===== src/rtl/direction_controller.sv =====
// Snake direction controller: button edges -> heading with reversal rejection, one step strobe per game tick.
// Optional DIR_QUEUE_EN deepens the pending-turn store from a 1-entry register to a 2-entry FIFO.
module direction_controller #(
  parameter int TICK_DIV = 25_000_000,
  parameter int CNT_W    = 25
) (
  input  logic       clk,
  input  logic       reset,
  input  logic       btn_l,
  input  logic       btn_r,
  input  logic       btn_u,
  input  logic       btn_d,
  input  logic       edge_collision,
  output logic       l,
  output logic       r,
  output logic       u,
  output logic       d,
  output logic [1:0] heading,
  output logic       running
);

  typedef enum logic [1:0] {IDLE, RUN, HALT} state_t;

  localparam logic [1:0] DIR_L = 2'b00;
  localparam logic [1:0] DIR_R = 2'b01;
  localparam logic [1:0] DIR_U = 2'b10;
  localparam logic [1:0] DIR_D = 2'b11;

  state_t           state_q;
  logic [CNT_W-1:0] tick_cnt_q;
  logic [1:0]       heading_q;
  logic [3:0]       strobe_q;
  logic             running_q;
  logic [3:0]       btn_q;

  logic [3:0] btn_now;
  logic [3:0] press;
  logic       press_vld;
  logic [1:0] press_dir;
  logic       tc;
  logic       live;
  logic       pop;
  logic       pend_vld;
  logic [1:0] pend_dir;
  logic [1:0] heading_pop;
  logic [1:0] ref_dir;
  logic       room;
  logic       accept;

  // Bit index equals the heading code, so strobe bits line up with heading values.
  assign btn_now   = {btn_d, btn_u, btn_r, btn_l};
  assign press     = btn_now & ~btn_q;
  assign press_vld = |press;

  always_comb begin
    press_dir = DIR_D;
    if (press[0])      press_dir = DIR_L;
    else if (press[1]) press_dir = DIR_R;
    else if (press[2]) press_dir = DIR_U;
  end

  assign tc          = (tick_cnt_q == CNT_W'(TICK_DIV - 1));
  assign live        = (state_q == RUN) && !edge_collision;
  assign pop         = live && tc && pend_vld;
  assign heading_pop = pop ? pend_dir : heading_q;
  // Opposite direction differs only in bit 0 (L/R, U/D).
  assign accept      = live && press_vld && room &&
                       (press_dir != ref_dir) &&
                       (press_dir != {ref_dir[1], ~ref_dir[0]});

`ifdef DIR_QUEUE_EN
  logic [1:0][1:0] fifo_q, fifo_d;
  logic [1:0]      count_q, count_d;
  logic [1:0]      count_pop;

  assign pend_vld  = (count_q != 2'd0);
  assign pend_dir  = fifo_q[0];
  assign count_pop = count_q - {1'b0, pop};
  // The newest entry survives a pop unless the pop empties the FIFO.
  assign ref_dir   = (count_pop == 2'd0) ? heading_pop :
                     (count_q[1] ? fifo_q[1] : fifo_q[0]);
  assign room      = (count_pop != 2'd2);

  always_comb begin
    fifo_d  = fifo_q;
    count_d = count_pop;
    if (pop) fifo_d[0] = fifo_q[1];
    if (accept) begin
      fifo_d[count_pop[0]] = press_dir;
      count_d              = count_pop + 2'd1;
    end
  end

  always_ff @(posedge clk) begin
    if (reset || (state_q == RUN && edge_collision)) begin
      fifo_q  <= '0;
      count_q <= 2'd0;
    end else begin
      fifo_q  <= fifo_d;
      count_q <= count_d;
    end
  end
`else
  logic       pend_vld_q, pend_vld_d;
  logic [1:0] pend_dir_q, pend_dir_d;

  assign pend_vld = pend_vld_q;
  assign pend_dir = pend_dir_q;
  assign ref_dir  = heading_pop;
  assign room     = 1'b1;

  always_comb begin
    pend_vld_d = pend_vld_q && !pop;
    pend_dir_d = pend_dir_q;
    if (accept) begin
      pend_vld_d = 1'b1;
      pend_dir_d = press_dir;
    end
  end

  always_ff @(posedge clk) begin
    if (reset || (state_q == RUN && edge_collision)) begin
      pend_vld_q <= 1'b0;
      pend_dir_q <= DIR_L;
    end else begin
      pend_vld_q <= pend_vld_d;
      pend_dir_q <= pend_dir_d;
    end
  end
`endif

  always_ff @(posedge clk) begin
    if (reset) begin
      state_q    <= IDLE;
      tick_cnt_q <= '0;
      heading_q  <= DIR_R;
      strobe_q   <= 4'b0000;
      running_q  <= 1'b0;
      btn_q      <= 4'b0000;
    end else begin
      btn_q    <= btn_now;
      strobe_q <= 4'b0000;
      case (state_q)
        IDLE: begin
          tick_cnt_q <= '0;
          if (press_vld) begin
            heading_q <= press_dir;
            state_q   <= RUN;
            running_q <= 1'b1;
          end
        end
        RUN: begin
          if (edge_collision) begin
            state_q    <= HALT;
            running_q  <= 1'b0;
            tick_cnt_q <= '0;
          end else if (tc) begin
            tick_cnt_q <= '0;
            heading_q  <= heading_pop;
            strobe_q   <= 4'b0001 << heading_pop;
          end else begin
            tick_cnt_q <= tick_cnt_q + CNT_W'(1);
          end
        end
        default: begin
          state_q   <= HALT;
          running_q <= 1'b0;
        end
      endcase
    end
  end

  assign {d, u, r, l} = strobe_q;
  assign heading      = heading_q;
  assign running      = running_q;

endmodule


===== config.mk =====
export PLATFORM = ihp-sg13g2
export DESIGN_NAME = direction_controller
export DESIGN_NICKNAME = d
export VERILOG_FILES = /design/src/rtl/direction_controller.sv
export SDC_FILE = /design/constraint.sdc
export NUM_CORES = 1
export LEC_CHECK = 0
export ABC_AREA = 1
export BUFFER_PORTS_ARGS = -buffer_cell sg13g2_buf_2
export CAP_MARGIN = 20
export CORE_UTILIZATION = 64
export CTS_CLUSTER_DIAMETER = 50
export DETAILED_ROUTE_END_ITERATION = 8
export PLACE_DENSITY = 0.87
export SETUP_SLACK_MARGIN = 0.4
export SLEW_MARGIN = 20
export SYNTH_ARGS = -nofsm -noshare
export SYNTH_HDL_FRONTEND = slang
export SYNTH_SLANG_ARGS = --single-unit

===== constraint.sdc =====
create_clock -name clk -period 5.8 [get_ports clk]
set_clock_uncertainty 0.15 [all_clocks]
set_input_delay 1.16 -clock clk [delete_from_list [all_inputs] [get_ports clk]]
set_output_delay 1.16 -clock clk [all_outputs]
set_load 0.03 [all_outputs]

After elaboration in Yosys (flattened, before gate mapping)
Cells that the tools add are included.
{ "op_classes": {"n_shift": 1, "n_eq_ne": 8, "reduce_logical": 17, "mux": 18, "add_sub_neg": 1, "bitwise_logic": 5} }
{ "ops": {"columns": ["operator", "count"], "rows": [
  ["$mux 25", 2],
  ["$pmux 25 s2", 1],
  ["$add 25x1->25 const B", 1],
  ["$eq 25x25->1 const B", 1],
  ["$mux 2", 8],
  ["$logic_and 1x1->1", 8],
  ["$ne 2x2->1 const B", 4],
  ["$pmux 2 s2", 2],
  ["$reduce_or 4->1", 2],
  ["$and 4x4->4", 1],
  ["$mux 1", 4],
  ["$ne 2x2->1", 2],
  ["$not 4->4", 1],
  ["$reduce_and 4->1", 1],
  ["$shl 1x2->4 const A", 1],
  ["$not 1->1", 3],
  ["$eq 2x1->1 const B", 1],
  ["$logic_not 1->1", 2],
  ["$logic_not 2->1", 1],
  ["$pmux 1 s2", 1],
  ["$reduce_and 2->1", 1],
  ["$reduce_bool 2->1", 1],
  ["$logic_or 1x1->1", 1]
]} }
{ "word_totals": {"in_bits": 7, "output_inout_bits": 7, "reg_bits": 41, "wordCells": 58} }

Depth between registers and ports, before layout
Gate-level depths: netlist of the first run.
{ "depth": {"ltp_word": 9, "mapped_depth": 16, "ltp_nobuf": 16} }

Worst setup path before layout of the first run
OpenSTA, ideal clock, no wires.
{ "synth_path": {"path_type": "input-to-reg", "startpoint": "input edge_collision", "endpoint": "register pend_dir_q[1] (netlist: pend_dir[1])", "required_ns": 5.524, "path_buffers": 0, "stages": 10, "slack_ns": 3.488, "arrival_ns": 2.037, "path_cell_list": "nor2_1 inv_1 nor2_1 nand2_1 nand2_1 nand2_1 nand2_1 nand3_1 o21ai_1 a21oi_1"} }
{ "synth_via": {"elab_chain_len": 8} }
{ "synth_rtl": {"columns": ["item", "line", "rtl"], "rows": [
  ["start: declaration", "13", "input logic edge_collision,"],
  ["$logic_not 1->1", "63", "assign live = (state_q == RUN) && !edge_collision;"],
  ["$logic_and 1x1->1", "63", null],
  ["$logic_and 1x1->1 (2 in a row)", "64", "assign pop = live && tc && pend_vld;"],
  ["$mux 2", "65", "assign heading_pop = pop ? pend_dir : heading_q;"],
  ["$ne 2x2->1 or $not 1->1 (tied branches)", "68, 69", null],
  ["$logic_and 1x1->1 or $ne 2x2->1 (tied branches)", "67, 69", null],
  ["$logic_and 1x1->1", "68", "(press_dir != ref_dir) &&"],
  ["end signal: assignment", "127", "pend_dir_q <= pend_dir_d;"],
  ["end: declaration", "105", "logic [1:0] pend_dir_q, pend_dir_d;"]
]} }
Several ways; a longest one is shown, not always the timed one.
A chain may end at the register's enable or synchronous reset.

Worst setup path after layout of the first run
{ "layout_path": {"startpoint": "input edge_collision", "endpoint": "register pend_dir_q[0] (netlist: pend_dir[0])"} }
Same word-level chain as after synthesis.

==> out/results.txt, run 1 <==
status: finished, final reports clean
ANT cells: 0
Metal4 WL: 131 um
synthesized flop and latch total: 40
Comb pwr share: 0.083
largest net degree at the start of global routing: 9
Post-Route Utilization: 0.781
Static Leak: 86.5 nW
starting density of the core: 0.681
# fillers: 259
die area: 12,400 sq um
# Max-Cap Violations: 0
sequential share of power: 0.710
Root Driver: buf_4
residual DRC count: 0
Max Fanout on Critical Path: 8
relative slew slack: 0.874
layout cell share with drive strength beyond 1: 0.0946
CP cell instances: buf_2, nor2_1, inv_1, nor2_1, nand2_1, nand2_1, nand2_1, nand2_1, nand3_1, o21ai_1, a21oi_1
clock power share: 0.206
Synth area leader: dfrbpq_1
row count: 19
initial antenna violation count: 0
Yosys top cell area share: 0.528
# Post-CTS Setup Buffers: 0
internal power: 0.451 mW
RSZ-0062 raised after global routing: false
Setup CP Type: in2reg
Core Region: 5450 sq um
multi-input logic area: 1480 sq um
area grow syn2layout: 14.7%
CTS Sinks: 40
final setup margin: 3.26 ns
post-synthesis xor/xnor area fraction: 0
fin crit period: 2.54 ns
Post-DRT Antenna Nets: 0
Metal3 WL: 2370 um
Layout Cells excl Fill: 317
CP max-delay cell: nor2_1
worst r2r dst: tick_cnt_q[21]
CP Data Required Time: 5.75 ns
# setup viols final: 0
total power: 0.542 mW
Synth Warn #: 1
vias in the first global route: 1,773
post-cts sizing count: 0
Worst setup SP type: input port
Register Area: 1960 sq um
R2R Path Start: tick_cnt_q[1]
max-fanout violation count: 0
DP Area: 4130 sq um
crit end category: flip-flop
DP Wirelength: 4230 um
CP dominant cell by count: nand2_1
layout net count: 326
Initial DRC Count: 80
R2R Setup Slk: 3.53 ns
Peak Freq: 0.394 GHz
Seq/Total Area, Yosys: 0.528
hold path cells: 1
TAP cells: 0
Routed WL: 5590 um
Slew Limit Fails: 0
CTS Buffer Depth: 2
P per Cell Area: 127 nW/um^2
Post-Synthesis Cells: 254
Hold WS: 0.117 ns
CP peak stage delay: 0.26 ns
dominant cells by area after synthesis: dfrbpq_1 53%, a21oi_1 9.3%, nand2_1 7.8%
H-tree Lvls: 3
switch share: 0.168
CP arrival: 2.49 ns
largest family of logic cells by synthesized area: simple AND/OR/NAND/NOR gates
dpl ws: 3.05 ns
Final Cell Area: 4260 sq um
IO Count: 14
DR vias: 1,742
DR WL/cell: 17.6 um
# hold bufs at CTS: 0
average size of a mapped cell: 14.6 sq um
Pre-antenna DRT Iters: 4
Placer Congestion: 0.445
grt ovf: 0
via/cell ratio: 5.50
Simple-Gate Fraction of Synth Area: 0.248
Psw: 0.0913 mW
synth unique cells: 23
Final Hold Fails: 0
first-pass GRT wire length: 9720 um
setup TNS: 0 ns
All-Layer GR Usage: 0.0698
WL Metal2: 3090 um
crit share post-route: 0.438
clk slew on worst S/H paths: 0.04 ns
chip height: 111 um
synthesized area: 3710 sq um
hold path endpoint: tick_cnt_q[20]
HP Class: reg2reg
worst-margin pin slew: 0.315 ns
dpl cells: 308
worst skew pair latency: 0.22 ns
peak supply drop: 1.99 mV
CTS tree: built
r2r worst-path depth: 12
Compound-Gate Fraction of Synth Area: 0.150
post-synthesis mux area share: 0
Buffers on Ports: 13
Die Wd: 111 um
hold_sp: tick_cnt_q[20]
CTS Buf Count: 9
-- layout by cell type (no fill, tap or decap), types with 4 or more instances in the layout --
| master | synthesis | routed |
|---|---|---|
| a21oi_1 | 38 | 38 |
| a22oi_1 | 4 | 4 |
| buf_1 | 7 | 9 |
| buf_2 | 0 | 13 |
| buf_4 | 0 | 9 |
| dfrbpq_1 | 40 | 40 |
| inv_1 | 38 | 38 |
| nand2_1 | 40 | 40 |
| nand2b_1 | 4 | 4 |
| nand3_1 | 10 | 10 |
| nand4_1 | 4 | 4 |
| nor2_1 | 22 | 22 |
| nor2b_1 | 4 | 4 |
| nor3_1 | 10 | 10 |
| nor3_2 | 4 | 4 |
| o21ai_1 | 17 | 17 |
| tiehi | 1 | 40 |
-- power by group through the flow --
stage / combinational, mW / sequential [mW] / clock [mW]
finish: 0.0452 / 0.385 / 0.112
global placement: 0.0432 / 0.389 / 0
detailed placement: 0.0441 / 0.389 / 0
global route: 0.0512 / 0.385 / 0.127
CTS: 0.0444 / 0.385 / 0.116
floorplan: 0.0291 / 0.391 / 0
-- registers in the layout, indices dropped and copies added, names as in the netlist --
register,count
state_q,2
strobe_q,4
pend_vld,1
heading,2
pend_dir,2
tick_cnt_q,25
btn_q,4
-- Yosys cell counts --
library cell,number
nor3_1,10
inv_2,1
nand2_1,40
inv_1,38
nor3_2,4
buf_1,7
nand2b_1,4
nor2b_1,4
and3_1,1
nor2_2,1
nand3b_1,3
nor4_1,2
nand3_1,10
nand2b_2,1
a21oi_1,38
nor2_1,22
a221oi_1,1
o21ai_1,17
dfrbpq_1,40
nand2_2,1
a22oi_1,4
tiehi,1
nand4_1,4
-- final cells by class --
type	instances	area share
multi-input cells	167	0.347
clock buffers	9	0.0307
repair buffers	22	0.0431
tie cells	40	0.0682
inverters	39	0.0503
flip-flops and latches	40	0.460
-- how the worst max path moves through the flow --
stage / startpoint / end / slack (ns) / cells after the start
2_1_floorplan: edge_collision / pend_dir[1] / 3.49 / 10
3_3_place_gp: edge_collision / pend_dir[1] / 3.15 / 11
3_5_place_dp: edge_collision / pend_dir[0] / 3.05 / 11
4_1_cts: edge_collision / pend_dir[0] / 3.28 / 11
5_1_grt: edge_collision / pend_dir[0] / 3.13 / 11
6_report: edge_collision / pend_dir[0] / 3.26 / 11
-- critical path: cells and delay by family --
| family | cells | cell delay [ns] |
|---|---|---|
| buf+inv | 2 | 0.25 |
| compound gates | 2 | 0.19 |
| simple gates | 7 | 0.89 |
-- cells by family after synthesis --
group	Yosys count
flip-flops	40
other	1
buffers and inverters	46
AND/OR/NAND/NOR	107
AO/OA/AOI/OAI	60
-- per-layer routing --
metal,track usage,up-vias,part of all wire
Metal3,0.107,43,0.42
Metal2,0.181,741,0.55
Metal5,0,-,0
Metal1,-,958,-
Metal4,0,0,0.023
Note: power is estimated with default switching activity, not from simulation.
==> run 2, diff against run 1 <==
--- a/config.mk
+++ b/config.mk
@@ -8,10 +8,10 @@
 export ABC_AREA = 1
 export BUFFER_PORTS_ARGS = -buffer_cell sg13g2_buf_2
 export CAP_MARGIN = 20
-export CORE_UTILIZATION = 64
+export CORE_UTILIZATION = 59
 export CTS_CLUSTER_DIAMETER = 50
 export DETAILED_ROUTE_END_ITERATION = 8
-export PLACE_DENSITY = 0.87
+export PLACE_DENSITY = 0.81
 export SETUP_SLACK_MARGIN = 0.4
 export SLEW_MARGIN = 20
 export SYNTH_ARGS = -nofsm -noshare
==> constraint.sdc (replaced) <==
create_clock -name clk -period 2.6 [get_ports clk]
set_clock_uncertainty 0.15 [all_clocks]
set_input_delay 0.52 -clock clk [delete_from_list [all_inputs] [get_ports clk]]
set_output_delay 0.52 -clock clk [all_outputs]
set_load 0.03 [all_outputs]
==> out/results.txt, run 2 (same netlist as run 1, synthesis figures left out) <==
status: finished, final reports clean
Slew Limit Fails: 0 (unchanged)
Setup CP Type: reg2reg
DR WL/cell: 17.4 um (-1.1%)
Initial DRC Count: 119 (+49%)
Core Region: 5950 sq um (+9.3%)
Register Area: 1960 sq um (unchanged)
area grow syn2layout: 16.6%
peak supply drop: 3.24 mV (+62%)
CP dominant cell by count: nor3_2
Final Hold Fails: 0 (unchanged)
Static Leak: 120 nW (+38%)
crit path from: tick_cnt_q[1]
CTS tree: built
IO Count: 14 (unchanged)
initial antenna violation count: 0 (unchanged)
fin crit period: 2.01 ns
worst-margin pin slew: 0.230 ns (-0.0849 ns)
CP Data Required Time: 2.55 ns (-3.20 ns)
WL Metal2: 3030 um (-2.0%)
Psw: 0.210 mW (+130%)
Peak Freq: 0.498 GHz
# setup viols final: 0 (unchanged)
r2r worst-path depth: 14 (+2)
H-tree Lvls: 3 (unchanged)
crit share post-route: 0.773
max FFs per register: 25 (unchanged)
# fillers: 278 (+7.3%)
top register by number of flip-flops: tick_cnt_q
TAP cells: 0 (unchanged)
most frequent cells in the layout: 40 x nand2_1, 40 x dfrbpq_1, 40 x tiehi
max-fanout violation count: 0 (unchanged)
worst r2r dst: tick_cnt_q[24]
Comb pwr share: 0.083 (about the same)
Metal3 WL: 2530 um (+6.8%)
Root Driver: buf_4
first-pass GRT wire length: 9480 um (-2.5%)
grt ovf: 0 (unchanged)
Buffers on Ports: 13 (unchanged)
biggest regs: tick_cnt_q x25, btn_q x4, strobe_q x4
CTS Buffer Depth: 2 (unchanged)
worst skew pair latency: 0.22 ns (about the same)
residual DRC count: 0 (unchanged)
Max Fanout on Critical Path: 5 (-3)
ANT cells: 0 (unchanged)
CP cell instances: nand2_2, nor3_2, nand4_1, nor3_2, nand3_1, buf_4, nor3_2, nand3_1, buf_4, nor3_2, nand2_1, nand2_1, nand3_1, a21oi_1
switch share: 0.173 (+0.00409)
multi-input logic area: 1480 sq um (+0.25%)
layout cell share with drive strength beyond 1: 0.102 (+0.00721)
internal power: 1.01 mW (+120%)
RSZ-0062 raised after global routing: false
clock power share: 0.211 (+0.005)
Metal4 WL: 94 um (-28%)
largest net degree at the start of global routing: 9 (unchanged)
CP arrival: 1.96 ns (-0.53 ns)
Routed WL: 5650 um (+1.1%)
starting density of the core: 0.623 (-0.0577)
die area: 13,100 sq um (+5.8%)
CP max-delay cell: dfrbpq_1
R2R Setup Slk: 0.59 ns (-2.94 ns)
P per Cell Area: 281 nW/um^2 (+120%)
DR vias: 1,769 (+1.5%)
layout net count: 333 (+2.1%)
relative slew slack: 0.908 (+0.0339)
All-Layer GR Usage: 0.0670 (-0.00279)
HP Class: reg2reg
total power: 1.22 mW (+120%)
dpl cells: 309 (+0.32%)
# Max-Cap Violations: 0 (unchanged)
row count: 20 (+1)
Top Metal Used: Metal4
clk slew on worst S/H paths: 0.04 ns (about the same)
hold_sp: tick_cnt_q[22]
via/cell ratio: 5.46 (-0.64%)
CP peak stage delay: 0.21 ns (-0.05 ns)
Hold WS: 0.120 ns (+0.00299 ns)
vias in the first global route: 1,718 (-3.1%)
CTS Buf Count: 9 (unchanged)
Critical Path End: tick_cnt_q[24]
Post-DRT Antenna Nets: 0 (unchanged)
Layout Cells excl Fill: 324 (+2.2%)
Die Wd: 114 um (+2.8%)
chip height: 114 um (+2.8%)
DP Wirelength: 4240 um (+0.22%)
setup TNS: 0 ns (unchanged)
Worst setup SP type: flip-flop
R2R Path Start: tick_cnt_q[1]
Placer Congestion: 0.453 (+1.7%)
crit end category: flip-flop
sequential share of power: 0.706 (-0.004)
CTS Sinks: 40 (unchanged)
Pre-antenna DRT Iters: 4 (unchanged)
run 2: changes by cell type in the layout (fill, tap and decap cells not counted):
cell,delta
buf_1,+5
buf_4,+2
nor2_1,-1
nor2_2,+1
run 2: per-layer routing:
metal / vias to the layer above / GRT usage
Metal2: 782 / 0.171
Metal3: 17 / 0.105
Metal1: 970 / -
Metal4: 0 / 0
Metal5: - / 0
run 2: worst min-delay path by stage:
stage                           endpoint  cells past startpoint
final                     tick_cnt_q[22]                      1
after global routing      tick_cnt_q[20]                      1
after CTS                 tick_cnt_q[22]                      1
after detailed placement  tick_cnt_q[22]                      1
after global placement    tick_cnt_q[20]                      1
after floorplan           tick_cnt_q[20]                      1
run 2: area by class of cell:
cell class | instances | area share
tie cells | 40 | 0.0671
flip-flops and latches | 40 | 0.453
repair buffers | 29 | 0.0575
multi-input cells | 167 | 0.343
inverters | 39 | 0.0495
clock buffers | 9 | 0.0302
run 2: power groups by stage:
stage / sequential, mW / clock, mW / combinational (mW)
floorplan: 0.872 / 0 / 0.0648
global placement: 0.868 / 0 / 0.0986
detailed placement: 0.869 / 0 / 0.0996
CTS: 0.859 / 0.262 / 0.100
global route: 0.859 / 0.288 / 0.115
finish: 0.859 / 0.256 / 0.101
run 2: per-stage QoR:
stage	worst slack [ns]	utilization	cell area [sq um]
2_1_floorplan	0.738	-	3990
6_report	0.590	0.727	4330
3_5_place_dp	0.406	0.695	4130
5_1_grt	0.412	0.727	4330
4_1_cts	0.451	0.718	4270
3_3_place_gp	0.440	0.695	4130
run 2: repair_timing:
action,CTS,global route
setup buffers,1,5
setup endpoints to repair,4,9
pin swaps,2,2
hold buffers,0,0
gates resized for setup,0,1
run 2: worst max-delay path, delay by kind of cell (launching register included):
kind            cells  cell delay, ns
compound gates      1            0.07
flops               1            0.21
buf+inv             2            0.20
simple gates       11            1.23
==> run 3, diff against run 2 <==
==> constraint.sdc (replaced) <==
create_clock -name clk -period 1.9 [get_ports clk]
set_clock_uncertainty 0.15 [all_clocks]
set_input_delay 0.38 -clock clk [delete_from_list [all_inputs] [get_ports clk]]
set_output_delay 0.38 -clock clk [all_outputs]
set_load 0.03 [all_outputs]
==> out/results.txt, run 3 (same netlist as run 1, synthesis figures left out) <==
top register by number of flip-flops: tick_cnt_q
layout cell share with drive strength beyond 1: 0.259 (+0.157)
CTS Buf Count: 9 (unchanged)
via/cell ratio: 6.16 (+13%)
# Max-Cap Violations: 0 (unchanged)
Post-DRT Antenna Nets: 0 (unchanged)
Static Leak: 85.2 nW (-29%)
hold path endpoint: btn_q[2]
DR WL/cell: 24.5 um (+40%)
Initial DRC Count: 202 (+70%)
CTS Sinks: 40 (unchanged)
GR Layer Usage Metal4: 0 (unchanged)
hold path cells: 3 (+2)
R2R Setup Slk: -0.11 ns (-0.70 ns)
DP Wirelength: 4550 um (+7.4%)
RSZ-0062 raised after global routing: true
initial antenna violation count: 0 (unchanged)
CTS Buffer Depth: 2 (unchanged)
crit end category: flip-flop
most frequent cells in the layout: 67 x buf_1, 40 x tiehi, 37 x dfrbpq_1
status: finished, violations left
dpl ws: 0.0258 ns (-0.380 ns)
Slew Limit Fails: 0 (unchanged)
switch share: 0.196 (+0.0237)
starting density of the core: 0.623 (unchanged)
clock power share: 0.235 (+0.024)
CP Data Required Time: 1.86 ns (-0.69 ns)
Pre-antenna DRT Iters: 4 (unchanged)
DR vias: 2,472 (+40%)
Peak Freq: 0.496 GHz (-0.24%)
Die Wd: 114 um (unchanged)
Psw: 0.352 mW (+68%)
P per Cell Area: 345 nW/um^2 (+23%)
biggest regs: tick_cnt_q x25, btn_q x4, strobe_q x4
Hold WS: 0.163 ns (+0.0434 ns)
HP Class: in2reg
hold_sp: btn_u
peak supply drop: 5.33 mV (+65%)
final setup margin: -0.115 ns (-0.705 ns)
relative slew slack: 0.899 (-0.00959)
WL Metal2: 4650 um (+54%)
Final Hold Fails: 0 (unchanged)
CP max-delay cell: dfrbpq_1
Worst setup SP type: flip-flop
Setup CP Type: reg2reg
GR peak layer: Metal2
internal power: 1.44 mW (+43%)
Placer Congestion: 0.465 (+2.5%)
Root Driver: buf_4
ANT cells: 0 (unchanged)
H-tree Lvls: 3 (unchanged)
# setup viols final: 11 (+11)
TAP cells: 0 (unchanged)
area grow syn2layout: 40.1%
grt ovf: 0 (unchanged)
IO Count: 14 (unchanged)
total power: 1.79 mW (+47%)
Metal2 global-route usage: 0.232 (+0.0611)
Routed WL: 9810 um (+74%)
CTS tree: built
die area: 13,100 sq um (unchanged)
CP peak stage delay: 0.22 ns (about the same)
max FFs per register: 25 (unchanged)
worst-margin pin slew: 0.254 ns (+0.0240 ns)
clk slew on worst S/H paths: 0.05 ns (about the same)
Metal3 WL: 3700 um (+46%)
residual DRC count: 0 (unchanged)
sequential share of power: 0.656 (-0.050)
Buffers on Ports: 13 (unchanged)
worst r2r dst: tick_cnt_q[4]
max-fanout violation count: 0 (unchanged)
# hold bufs at CTS: 0 (unchanged)
failing checks: setup timing
crit path from: tick_cnt_q[2]
fin crit period: 2.01 ns (+0.00475 ns)
CP dominant cell by count: buf_1
CP cell instances: inv_2, nor3_2, buf_2, nand2_2, buf_1, buf_1, buf_1, buf_1, buf_1, buf_1, buf_1, buf_1, buf_1, buf_1, buf_2, buf_2, buf_1, buf_2, a21oi_2, nor3_2
Max Fanout on Critical Path: 3 (-2)
row count: 20 (unchanged)
layout net count: 403 (+21%)
All-Layer GR Usage: 0.0861 (+0.0191)
Metal4 WL: 1430 um (+1400%)
vias in the first global route: 2,145 (+25%)
largest net degree at the start of global routing: 9 (unchanged)
setup TNS: -0.436 ns (-0.436 ns)
CP arrival: 1.98 ns (+0.02 ns)
crit share post-route: 1.06 (+0.287)
Comb pwr share: 0.109 (+0.026)
worst skew pair latency: 0.23 ns (about the same)
Crit path max-delay family: buffers and inverters
Buffers & Inverters on Critical Path: 16 (+14)
R2R Path Start: tick_cnt_q[2]
grt Metal3 use: 0.126 (+0.0204)
r2r worst-path depth: 20 (+6)
commonest non-fill, non-tap cell in the layout: buf_1
Core Region: 5950 sq um (unchanged)
first-pass GRT wire length: 12,600 um (+33%)
chip height: 114 um (unchanged)
==> run 3: cell types whose count changed in the layout (fill, tap and decap cells not counted), sizes merged <==
cell	previous run	this run
buf	38	115
==> run 3: layout make-up <==
cell class	instances	area [sq um]
sequential	40	1970
inverter	39	230
timing repair buffer	99	867
clock buffer	16	181
multi-input combinational	167	1660
tie	40	290
fill	185	753
==> run 3: repair_timing <==
action,in CTS,in global routing
endpoints found under the setup margin,23,30
resized for setup,27,43
pin swaps,24,32
setup buffers,54,16
==> run 3: tightest hold or removal path, cell delays in order <==
cell,delay [ns]
buf_2,0.06
inv_1,0.04
nor2_1,0.03
==> run 3: how the worst max path moves through the flow <==
stage                           to  cells after the start  slack (ns)
CTS                 tick_cnt_q[24]                     13        0.09
floorplan           tick_cnt_q[22]                     12        0.05
finish               tick_cnt_q[4]                     20       -0.11
global placement       pend_dir[1]                     15        0.09
global route           pend_dir[1]                     17       -0.27
detailed placement     pend_dir[1]                     15        0.03
==> run 3: metrics by stage <==
step	util	area (sq um)	cells
detailed placement	0.706	4200	315
global placement	0.706	4200	315
CTS	0.827	4920	385
global route	0.873	5200	401
finish	0.873	5200	401
floorplan	-	4020	293
==> run 3: routing by layer <==
| layer | part of all wire | up-vias |
|---|---|---|
| Metal4 | 0.15 | 6 |
| Metal5 | 0.0034 | - |
| Metal1 | - | 1115 |
| Metal2 | 0.47 | 1137 |
| Metal3 | 0.38 | 214 |
==> run 3: power groups by stage <==
| stage | clock network [mW] | logic, mW | registers [mW] |
|---|---|---|---|
| 5_1_grt | 0.459 | 0.210 | 1.18 |
| 6_report | 0.422 | 0.195 | 1.18 |
| 2_1_floorplan | 0 | 0.0895 | 1.19 |
| 4_1_cts | 0.419 | 0.150 | 1.18 |
| 3_3_place_gp | 0 | 0.134 | 1.19 |
| 3_5_place_dp | 0 | 0.135 | 1.19 |
